--- config.mk ---
export PLATFORM = ihp-sg13g2
export DESIGN_NAME = tile_spawner
export DESIGN_NICKNAME = d
export VERILOG_FILES = /design/src/rtl/tile_spawner.sv
export SDC_FILE = /design/constraint.sdc
export NUM_CORES = 1
export LEC_CHECK = 0
export BUFFER_PORTS_ARGS = -buffer_cell sg13g2_buf_2
export CAP_MARGIN = 20
export CORE_UTILIZATION = 55
export DETAILED_ROUTE_END_ITERATION = 10
export GPL_ROUTABILITY_DRIVEN = 0
export GPL_TIMING_DRIVEN = 0
export PLACE_DENSITY = 0.82
export SYNTH_ARGS = -nofsm -noshare
export SYNTH_HDL_FRONTEND = slang
export SYNTH_SLANG_ARGS = --single-unit
--- constraint.sdc ---
create_clock -name clk -period 5.3 [get_ports clk]
set_input_delay 0.265 -clock clk [delete_from_list [all_inputs] [get_ports clk]]
set_output_delay 0.265 -clock clk [all_outputs]
set_load 0.02 [all_outputs]
--- src/rtl/tile_spawner.sv ---
// rtl/tile_spawner.sv - places a new tile in a pseudo-random empty cell of the board
// Optional "4" tiles enabled by defining TILE_SPAWN_FOUR_EN.
module tile_spawner #(
  parameter logic [15:0] SEED        = 16'hACE1,
  parameter int unsigned FOUR_THRESH = 4
) (
  input  logic        clk,
  input  logic        rst,
  input  logic        spawn_req,
  input  logic [63:0] board_in,
  input  logic [15:0] occ,
  output logic [63:0] board_out,
  output logic [3:0]  cell_idx,
  output logic        done,
  output logic        no_space,
  output logic        busy
);

  localparam logic [15:0] SEED_EFF = (SEED == 16'h0000) ? 16'h0001 : SEED;

  typedef enum logic {IDLE, SCAN} state_t;

  state_t      state_q, state_d;
  logic [15:0] lfsr_q, lfsr_d;
  logic [63:0] board_q, board_ins;
  logic [15:0] occ_q;
  logic [3:0]  idx_q, val_q, new_val;
  logic [63:0] board_out_q;
  logic [3:0]  cell_idx_q;
  logic        done_q, no_space_q;
  logic        full, slot_free;

  assign full      = (occ == 16'hFFFF);
  assign slot_free = ~occ_q[idx_q];
  assign lfsr_d    = {lfsr_q[14:0], lfsr_q[15] ^ lfsr_q[13] ^ lfsr_q[12] ^ lfsr_q[10]};

`ifdef TILE_SPAWN_FOUR_EN
  assign new_val = (32'(lfsr_q[7:4]) < FOUR_THRESH) ? 4'd2 : 4'd1;
`else
  assign new_val = 4'd1;
`endif

  always_comb begin
    board_ins = board_q;
    board_ins[{idx_q, 2'b00} +: 4] = val_q;
  end

  always_ff @(posedge clk or posedge rst) begin
    if (rst) state_q <= IDLE;
    else     state_q <= state_d;
  end

  always_comb begin
    state_d = state_q;
    case (state_q)
      IDLE:    if (spawn_req && !full) state_d = SCAN;
      SCAN:    if (slot_free)          state_d = IDLE;
      default: state_d = IDLE;
    endcase
  end

  always_comb begin
    busy = (state_q == SCAN);
  end

  // LFSR free-runs in every state; done/no_space are single-cycle pulses.
  always_ff @(posedge clk or posedge rst) begin
    if (rst) begin
      lfsr_q      <= SEED_EFF;
      board_q     <= '0;
      occ_q       <= '0;
      idx_q       <= '0;
      val_q       <= '0;
      board_out_q <= '0;
      cell_idx_q  <= '0;
      done_q      <= 1'b0;
      no_space_q  <= 1'b0;
    end else begin
      lfsr_q     <= lfsr_d;
      done_q     <= 1'b0;
      no_space_q <= 1'b0;
      if (state_q == IDLE) begin
        if (spawn_req && full) begin
          no_space_q <= 1'b1;
        end else if (spawn_req) begin
          board_q <= board_in;
          occ_q   <= occ;
          idx_q   <= lfsr_q[3:0];
          val_q   <= new_val;
        end
      end else if (slot_free) begin
        board_out_q <= board_ins;
        cell_idx_q  <= idx_q;
        done_q      <= 1'b1;
      end else begin
        idx_q <= idx_q + 4'd1;
      end
    end
  end

  assign board_out = board_out_q;
  assign cell_idx  = cell_idx_q;
  assign done      = done_q;
  assign no_space  = no_space_q;

endmodule
==> results of run 1 <==
-- worst max-delay path, cell delays in order (launching register included) --
cell      delay (ps)
dfrbpq_1         260
buf_8            120
buf_1            220
mux2_1           220
a221oi_1         210
a22oi_1          150
buf_4            120
inv_4             40
buf_1            270
buf_8            160
buf_1            230
mux2_1           220
-- sequential cells by signal, summed over array words and instances (netlist names) --
| name | count |
|---|---|
| idx_q | 4 |
| val_q | 1 |
| cell_idx | 4 |
| done | 1 |
| board_out | 64 |
| lfsr_q | 16 |
| no_space | 1 |
| busy | 1 |
| occ_q | 16 |
| board_q | 64 |
-- layout make-up --
type | instances | area share
inverters | 16 | 0.005673
plain buffers | 31 | 0.02303
repair buffers | 212 | 0.1113
clock inverters | 12 | 0.004004
multi-input cells | 337 | 0.2472
clock buffers | 49 | 0.09221
flip-flops and latches | 172 | 0.5166
-- power by group --
part	internal, mW	switching [mW]
clock network	0.901	0.417
logic	0.846	0.887
registers	2.59	0.213
total	4.33	1.52
-- logic make-up after synthesis --
kind of cell | Yosys count
AOI/OAI and AO/OA | 62
xor gates and xnor gates | 5
buffers and inverters | 47
DFF | 172
muxes | 123
and+or+nand+nor | 147
-- per-stage QoR --
step	hold slack, ps	instances	area, um^2	total power [mW]	util
2_1_floorplan	183.6	556	12930	3.935	-
3_3_place_gp	188.0	709	14310	4.396	0.6202
3_5_place_dp	191.0	768	14740	4.537	0.6388
4_1_cts	53.40	829	16310	5.865	0.7068
5_1_grt	43.35	829	16310	6.102	0.7068
6_report	77.04	829	16310	5.851	0.7068
-- cell usage after synthesis (all sizes together) --
master,instances
o21ai,57
a22oi,1
nand2b,1
and2,3
inv,16
nor2b,5
mux4,1
xnor2,3
nor3,2
mux2,122
or4,1
xor2,2
nor2,7
nand2,115
nor4,3
nand3,4
and3,1
dfrbpq,172
or2,1
a21oi,3
buf,31
nand4,4
a221oi,1
-- layer usage --
layer   share of wire  wire length [um]  track usage
Metal2           0.53             14240       0.2586
Metal3           0.44             11820       0.1584
Metal4          0.021               565     0.001253
Metal5         0.0017                46            0
-- final timing paths --
path	startpoint	to	slack, ps	cells past startpoint
max	idx_q[1]$_DFFE_PP0P_	board_out[56]$_DFFE_PP0P_	2950	11
min	spawn_req	no_space$_DFF_PP0_	80	2
max reg2reg	idx_q[1]$_DFFE_PP0P_	board_out[56]$_DFFE_PP0P_	2950	11
min reg2reg	lfsr_q[5]$_DFF_PP1_	lfsr_q[6]$_DFF_PP1_	200	0
max in group asynchronous	rst	board_q[1]$_DFFE_PP0P_	4110	7
min in group asynchronous	rst	occ_q[14]$_DFFE_PP0P_	410	4
==> impl_metrics.json, run 1 <==
{
  "clk_pin_slew_ps": 30,
  "drv_slew": 0,
  "final.min_clock_period_ps": 2347,
  "synth_sequential_area_ratio": 0.6519,
  "seq_area_um2": 8426,
  "worstSetupPathType": "reg -> reg",
  "synth-warning-count": 1,
  "violations": "max-fanout violations",
  "status": "finished with violations",
  "hold_class": "in -> reg",
  "io_pins": 154,
  "synth_top_cell_area_share": 0.6519,
  "n_fill_cell": 949,
  "start_util": 0.5601,
  "root_buffer": "buf_8",
  "grt_max_degree": 17,
  "p_leak_nw": 569.1,
  "cp.required_ps": 5550,
  "synth_top_cell_by_area": "dfrbpq_1",
  "die_w_um": 188.3,
  "multi_input_area_um2": 4032,
  "die_y_um": 188.3,
  "grt_antenna_before_repair": 0,
  "cts_setup_buffers": 0,
  "area_growth_pct": 26.19,
  "wl_mm": 26.68,
  "die_area_um2": 35460,
  "drtPass1Iterations": 6,
  "syn-instance-count": 556,
  "hpwl_mm": 20.92,
  "tns_ps": 0,
  "n_antenna_cell": 0,
  "holdBufCountCts": 0,
  "peakVddDrop_uv": 2600,
  "synth_xor_area_frac": 0.005615,
  "end_kind": "flip-flop",
  "drt.antenna.violating_nets": 0,
  "synth.distinct_cells": 28,
  "syn_area_um2": 12930,
  "post-place-ws_ps": 2956,
  "cts_tree": "built",
  "layout_common_cells": "dfrbpq_1 (172), buf_2 (165), mux2_1 (122)",
  "drive_above_1_share": 0.2774,
  "fin_ws_ps": 2953,
  "worstMarginPinSlew_ps": 313.8,
  "synth_comb_area_leader": "multiplexers",
  "grt_overflow": 0,
  "synth-simple-area-share": 0.08801,
  "first_global_vias": 5510,
  "layout.nets": 902,
  "drtIter0Drc": 227,
  "htreeDepth": 5,
  "rsz0062_at_grt": "false",
  "max_slew_margin": 0.8749,
  "synthMuxAreaShare": 0.1742,
  "vias_per_cell": 6.111,
  "cts_resized": 0,
  "p_per_area_nw_per_um2": 358.7,
  "clk_latency_ps": 370,
  "fin_skew_ps": 4.996,
  "synth_nets": 639,
  "hold_viol": 0,
  "crit_arrival_ps": 2590,
  "ys_ff_latch": 172,
  "cts_buffers": 49,
  "drv_cap": 0,
  "drc_errors": 0,
  "port_buffers": 153,
  "grt_use_total": 0.1017,
  "synth_compound_area_frac": 0.04407,
  "grt_first_pass_wirelength_mm": 41.12,
  "tap_cells": 0,
  "routed-via-count": 5066,
  "fmax_ghz": 0.4261,
  "avgRoutedWirePerCell_um": 32.18,
  "synth_area_leaders": "dfrbpq_1 (65%), mux2_1 (17%), nand2_1 (6.5%)",
  "core.rowCount": 40,
  "cp_max_fo": 8,
  "clockBufferDepth": 3,
  "startpoint_type": "flip-flop",
  "cts_sinks": 172,
  "synth_area_per_cell_um2": 23.25,
  "core-area_um2": 23080,
  "final_common_cell": "dfrbpq_1",
  "post-route-period-util": 0.4428,
  "fanout_violations": 1,
  "setup_violations": 0
}
(Power assumes the default switching activity.)
==> run 2, diff against run 1 <==
Settings changed: CORE_UTILIZATION 55 to 49, PLACE_DENSITY 0.82 to 0.77.
Clock period 5.3 ns to 1.99 ns, I/O delays scaled along.
==> run 2 against run 1 <==
Net effect:
- the flow still finishes with violations (max-fanout violations)
- clock power increased to 2.7 times the previous value
- total power rose to 2.7 times the previous value
- combinational power increased to 2.8 times the previous value
- critical path type unchanged
- fmax grew 26%
- wire length is 6.2% higher
- critical endpoint is now board_out[0]$_DFFE_PP0P_
- sequential power grew to 2.7 times the previous value
- die area is 9.9% higher
- global-route usage decreased by 0.36 points
==> impl_metrics.json, run 2 (synthesis results as in run 1) <==
{
  "startpoint_type": "flip-flop",
  "first_global_vias": 5868,
  "rsz0062_at_grt": "false",
  "clk_pin_slew_ps": 30,
  "core.rowCount": 42,
  "placed_cells_incl_taps": 769,
  "start_util": 0.5033,
  "drt.antenna.violating_nets": 0,
  "grt_use_total": 0.09817,
  "die_y_um": 197.4,
  "drv_slew": 0,
  "cp_cell_sequence": "buf_8 > buf_2 > mux2_1 > a221oi_1 > a22oi_1 > buf_4 > inv_4 > buf_4 > buf_8 > buf_2 > mux2_1",
  "p_leak_nw": 675.6,
  "grt_first_pass_wirelength_mm": 43.37,
  "drtPass1Iterations": 4,
  "post-place-ws_ps": -279.9,
  "drtIter0Drc": 268,
  "peakVddDrop_uv": 12150,
  "hold_class": "reg -> reg",
  "area_growth_pct": 36.78,
  "worst_path_largest_cell_delay_ps": 250,
  "cts_tree": "built",
  "violations": "max-fanout violations",
  "clkPwrFrac": 0.225,
  "wl_mm": 28.34,
  "core-area_um2": 25680,
  "drive_above_1_share": 0.2643,
  "power.switching_mw": 4.099,
  "port_buffers": 153,
  "cp_max_fo": 8,
  "drc_errors": 0,
  "die_area_um2": 38970,
  "final_common_cell": "buf_2",
  "layout.cells.non_filler": 912,
  "clockBufferDepth": 3,
  "htreeDepth": 5,
  "fin_hold_ws_ps": 193.6,
  "fin_ws_ps": 123.8,
  "setup_violations": 0,
  "grt_overflow": 0,
  "hold_viol": 0,
  "clk_latency_ps": 370,
  "root_buffer": "buf_8",
  "p_seq_frac": 0.471,
  "comb_power_share": 0.304,
  "fin_skew_ps": 6.427,
  "crit_arrival_ps": 2120,
  "max_slew_margin": 0.8779,
  "drv_cap": 0,
  "worstSetupPathType": "reg -> reg",
  "fmax_ghz": 0.5359,
  "post-route-period-util": 0.9378,
  "p_per_area_nw_per_um2": 893.0,
  "final.min_clock_period_ps": 1866,
  "io_pins": 154,
  "swShare": 0.2596,
  "layout_common_cells": "buf_2 (173), dfrbpq_1 (172), mux2_1 (122)",
  "die_w_um": 197.4,
  "grt_antenna_before_repair": 0,
  "critPathSlowestCell": "dfrbpq_1",
  "worstMarginPinSlew_ps": 306.2,
  "tap_cells": 0,
  "avgRoutedWirePerCell_um": 31.07,
  "hpwl_mm": 21.07,
  "vias_per_cell": 5.888,
  "cp.required_ps": 2240,
  "status": "finished with violations",
  "layout.nets": 985,
  "cts_buffers": 49,
  "routed-via-count": 5370,
  "p_int_mw": 11.69,
  "end_kind": "flip-flop",
  "cts_sinks": 172,
  "n_antenna_cell": 0,
  "grt_max_degree": 17,
  "fanout_violations": 1
}
run 2: cell types whose count changed in the layout (fill, tap and decap cells not counted):
cell / change
buf_1: -8
buf_2: +8
dlygate4sd3_1: +81
inv_1: -1
buf_4: +2
inv_2: +1
run 2: repair_timing:
item,4_1_cts,5_1_grt
setup endpoints to repair,44,44
setup buffers,0,1
hold endpoints to repair,81,0
gates resized for setup,4,8
hold buffers,81,0
pin swaps,0,1
run 2: cell type report:
type | instances | area (um^2)
Buffer | 31 | 375.6
Clock inverter | 12 | 65.32
Sequential cell | 172 | 8426
Timing Repair Buffer | 295 | 3182
Multi-Input combinational cell | 337 | 4032
Fill cell | 1077 | 8002
Inverter | 16 | 94.35
Clock buffer | 49 | 1504
run 2: path summary, 6_finish.rpt:
check / startpoint / endpoint / slack [ps] / cells after the start
hold reg to reg: lfsr_q[8]$_DFF_PP0_ / lfsr_q[9]$_DFF_PP0_ / 190 / 0
max in group asynchronous: rst / board_out[31]$_DFFE_PP0P_ / 1010 / 7
hold / removal: lfsr_q[8]$_DFF_PP0_ / lfsr_q[9]$_DFF_PP0_ / 190 / 0
min in group asynchronous: rst / board_q[57]$_DFFE_PP0P_ / 260 / 4
setup / recovery: idx_q[1]$_DFFE_PP0P_ / board_out[0]$_DFFE_PP0P_ / 120 / 11
setup reg to reg: idx_q[1]$_DFFE_PP0P_ / board_out[0]$_DFFE_PP0P_ / 120 / 11
run 2: metal layers:
metal / part of all wire / routed length (um) / vias to the layer above / GRT usage
Metal1: - / - / 2751 / -
Metal2: 0.54 / 15310 / 2544 / 0.2508
Metal3: 0.44 / 12420 / 73 / 0.1503
Metal4: 0.022 / 610 / 2 / 0.002615
Metal5: 0.000035 / 1 / - / 0
run 2: worst max-delay path: cells and delay by family (launching register included):
family	cells	cell delay [ps]
buf+inv	7	800
flops	1	250
compound gates	2	290
mux	2	390
run 2: through the flow:
step	util	power (mW)	setup TNS (ps)	cell area [um^2]
final	0.6884	15.79	0	17680
after global routing	0.6884	16.51	0	17680
after CTS	0.6873	15.77	0	17650
after detailed placement	0.5744	12.10	-8163	14750
after global placement	0.5574	11.69	-52460	14320
after floorplan	-	10.45	0	12930
run 2: power by group through the flow:
stage | registers (mW) | clock network [mW] | logic (mW)
finish | 7.44 | 3.55 | 4.80
global route | 7.56 | 3.73 | 5.22
CTS | 7.45 | 3.57 | 4.75
detailed placement | 7.48 | 0 | 4.62
global placement | 7.45 | 0 | 4.24
floorplan | 7.68 | 0 | 2.77
==> run 3, diff against run 2 <==
--- a/config.mk
+++ b/config.mk
@@ -8,9 +8,9 @@
 export BUFFER_PORTS_ARGS = -buffer_cell sg13g2_buf_2
 export CAP_MARGIN = 20
-export CORE_UTILIZATION = 49
+export CORE_UTILIZATION = 55
 export DETAILED_ROUTE_END_ITERATION = 10
 export GPL_ROUTABILITY_DRIVEN = 0
 export GPL_TIMING_DRIVEN = 0
-export PLACE_DENSITY = 0.77
+export PLACE_DENSITY = 0.82
 export SYNTH_ARGS = -nofsm -noshare
 export SYNTH_HDL_FRONTEND = slang
==> constraint.sdc (replaced) <==
create_clock -name clk -period 2.3 [get_ports clk]
set_input_delay 0 -clock clk [delete_from_list [all_inputs] [get_ports clk]]
set_output_delay 0 -clock clk [all_outputs]
set_load 0.02 [all_outputs]
==> run 3 against run 2 <==
Net effect:
- the flow still finishes with violations (max-fanout violations)
- sequential cell count stayed put
- sequential share of layout area is 0.073 points higher
- utilization is 7.6 points higher
- wire length is 5.2% higher
- worst hold slack worse by 140 ps
- worst setup slack better by 67 ps
- critical endpoint is now board_out[49]$_DFFE_PP0P_
==> impl_metrics.json, run 3 (synthesis results as in run 1) <==
{
  "status": "finished with violations",
  "violations": "max-fanout violations",
  "cts_buffers": 49,
  "drive_above_1_share": 0.2582,
  "clkPwrFrac": 0.222,
  "layout_common_cells": "dfrbpq_1 (172), buf_2 (169), mux2_1 (122)",
  "r2r-start": "idx_q[1]$_DFFE_PP0P_",
  "cp.required_ps": 2520,
  "area_growth_pct": 36.57,
  "hold_class": "in -> async",
  "io_pins": 154,
  "setup_violations": 0,
  "final_common_cell": "dfrbpq_1",
  "hold_viol": 0,
  "cts_tree": "built",
  "cp_max_fo": 8,
  "swShare": 0.2665,
  "reg2reg_slack_ps": 190,
  "cts_sinks": 172,
  "n_antenna_cell": 0,
  "clockBufferDepth": 3,
  "first_global_vias": 5988,
  "wl_metal3_mm": 12.33,
  "grt_overflow": 0,
  "startpoint_type": "flip-flop",
  "p_per_area_nw_per_um2": 777.7,
  "power.switching_mw": 3.658,
  "drtIter0Drc": 374,
  "wl_metal4_mm": 1.508,
  "end_kind": "flip-flop",
  "drt.antenna.violating_nets": 0,
  "root_buffer": "buf_8",
  "fmax_ghz": 0.4741,
  "r2r_end": "board_out[49]$_DFFE_PP0P_",
  "hpwl_mm": 21.06,
  "tap_cells": 0,
  "vias_per_cell": 6.099,
  "core-area_um2": 23080,
  "clk_pin_slew_ps": 30,
  "grt_first_pass_wirelength_mm": 45.24,
  "grt_use_total": 0.1128,
  "grt_antenna_before_repair": 0,
  "rr_worst_depth": 13,
  "fin_skew_ps": 22.72,
  "comb_power_share": 0.307,
  "wl_mm": 29.82,
  "drtPass1Iterations": 4,
  "seq_area_um2": 8426,
  "die_y_um": 188.3,
  "start_util": 0.5601,
  "final.min_clock_period_ps": 2109,
  "p_total_mw": 13.73,
  "fanout_violations": 1,
  "p_leak_nw": 526.2,
  "worstSetupPathType": "reg -> reg",
  "die_w_um": 188.3,
  "max_slew_margin": 0.8834,
  "core.rowCount": 40,
  "layout.nets": 983,
  "rsz0062_at_grt": "false",
  "clk_latency_ps": 380,
  "drv_cap": 0,
  "grt_max_degree": 17,
  "htreeDepth": 5,
  "avgRoutedWirePerCell_um": 32.77,
  "drc_errors": 0,
  "routed-via-count": 5550,
  "peakVddDrop_uv": 13220,
  "fin_hold_ws_ps": 57.90,
  "cts_setup_buffers": 0,
  "crit_arrival_ps": 2330,
  "p_int_mw": 10.07,
  "n_fill_cell": 808,
  "port_buffers": 153,
  "multi_input_area_um2": 4032,
  "post-route-period-util": 0.9170,
  "die_area_um2": 35460,
  "p_seq_frac": 0.471,
  "wl_metal2_mm": 15.93,
  "worstMarginPinSlew_ps": 292.4,
  "drv_slew": 0
}
==> run 3: cell count changes in the layout (fill, tap and decap cells not counted) <==
cell / before / now
buf_1: 56 / 59
buf_2: 173 / 169
buf_4: 13 / 11
dlygate4sd3_1: 81 / 82
==> run 3: area by class of cell <==
type | count | share of cell area
buffer | 31 | 0.02128
inverter | 16 | 0.005345
multi-input combinational | 337 | 0.2284
clock inverter | 12 | 0.003700
sequential | 172 | 0.4773
clock buffer | 49 | 0.08521
timing repair buffer | 293 | 0.1787
==> run 3: what timing repair did <==
item | 4_1_cts | 5_1_grt
hold buffers | 82 | 0
gates resized for setup | 2 | 2
cloned | 0 | 0
hold endpoints to repair | 81 | 0
endpoints found under the setup margin | 12 | 22
==> run 3: critical path: stages, from the launching register on <==
cell	delay, ps
dfrbpq_1	250
buf_8	110
buf_2	150
mux2_1	150
nor2b_1	50
or4_1	180
a22oi_1	130
buf_4	150
buf_8	80
buf_2	160
buf_4	140
buf_1	190
nand2_1	120
o21ai_1	70
==> run 3: power groups by stage <==
stage          clock network, mW  logic, mW  registers, mW
3_5_place_dp                   0       4.02           6.46
3_3_place_gp                   0       3.66           6.43
5_1_grt                     3.20       4.53           6.56
4_1_cts                     3.05       4.16           6.45
6_report                    3.05       4.21           6.47
2_1_floorplan                  0       2.40           6.64
==> run 3: worst max path at each step <==
| stage | from | end | slack (ps) |
|---|---|---|---|
| 2_1_floorplan | rst | board_out[0]$_DFFE_PP0P_ | 600 |
| 3_3_place_gp | rst | board_out[46]$_DFFE_PP0P_ | 80 |
| 3_5_place_dp | idx_q[1]$_DFFE_PP0P_ | board_out[0]$_DFFE_PP0P_ | -30 |
| 4_1_cts | idx_q[1]$_DFFE_PP0P_ | board_out[0]$_DFFE_PP0P_ | 30 |
| 5_1_grt | idx_q[1]$_DFFE_PP0P_ | board_out[49]$_DFFE_PP0P_ | 20 |
| 6_report | idx_q[1]$_DFFE_PP0P_ | board_out[49]$_DFFE_PP0P_ | 190 |
==> run 3: metrics by stage <==
stage                     setup WS [ps]  TNS [ps]    util  area, um^2  std cells
after CTS                         29.41         0  0.7647       17650        910
final                             190.9         0  0.7649       17650        910
after detailed placement         -30.15    -201.2  0.6385       14740        767
after global placement            84.45         0  0.6203       14320        709
after floorplan                   604.3         0       -       12930        556
after global routing              20.82         0  0.7649       17650        910
==> run 3: metal layers <==
layer | global-route usage | vias up | part of all wire
Metal3 | 0.1655 | 162 | 0.41
Metal2 | 0.2914 | 2643 | 0.53
Metal4 | 0.01002 | 5 | 0.051
Metal1 | - | 2740 | -
Metal5 | 0 | - | 0.0014
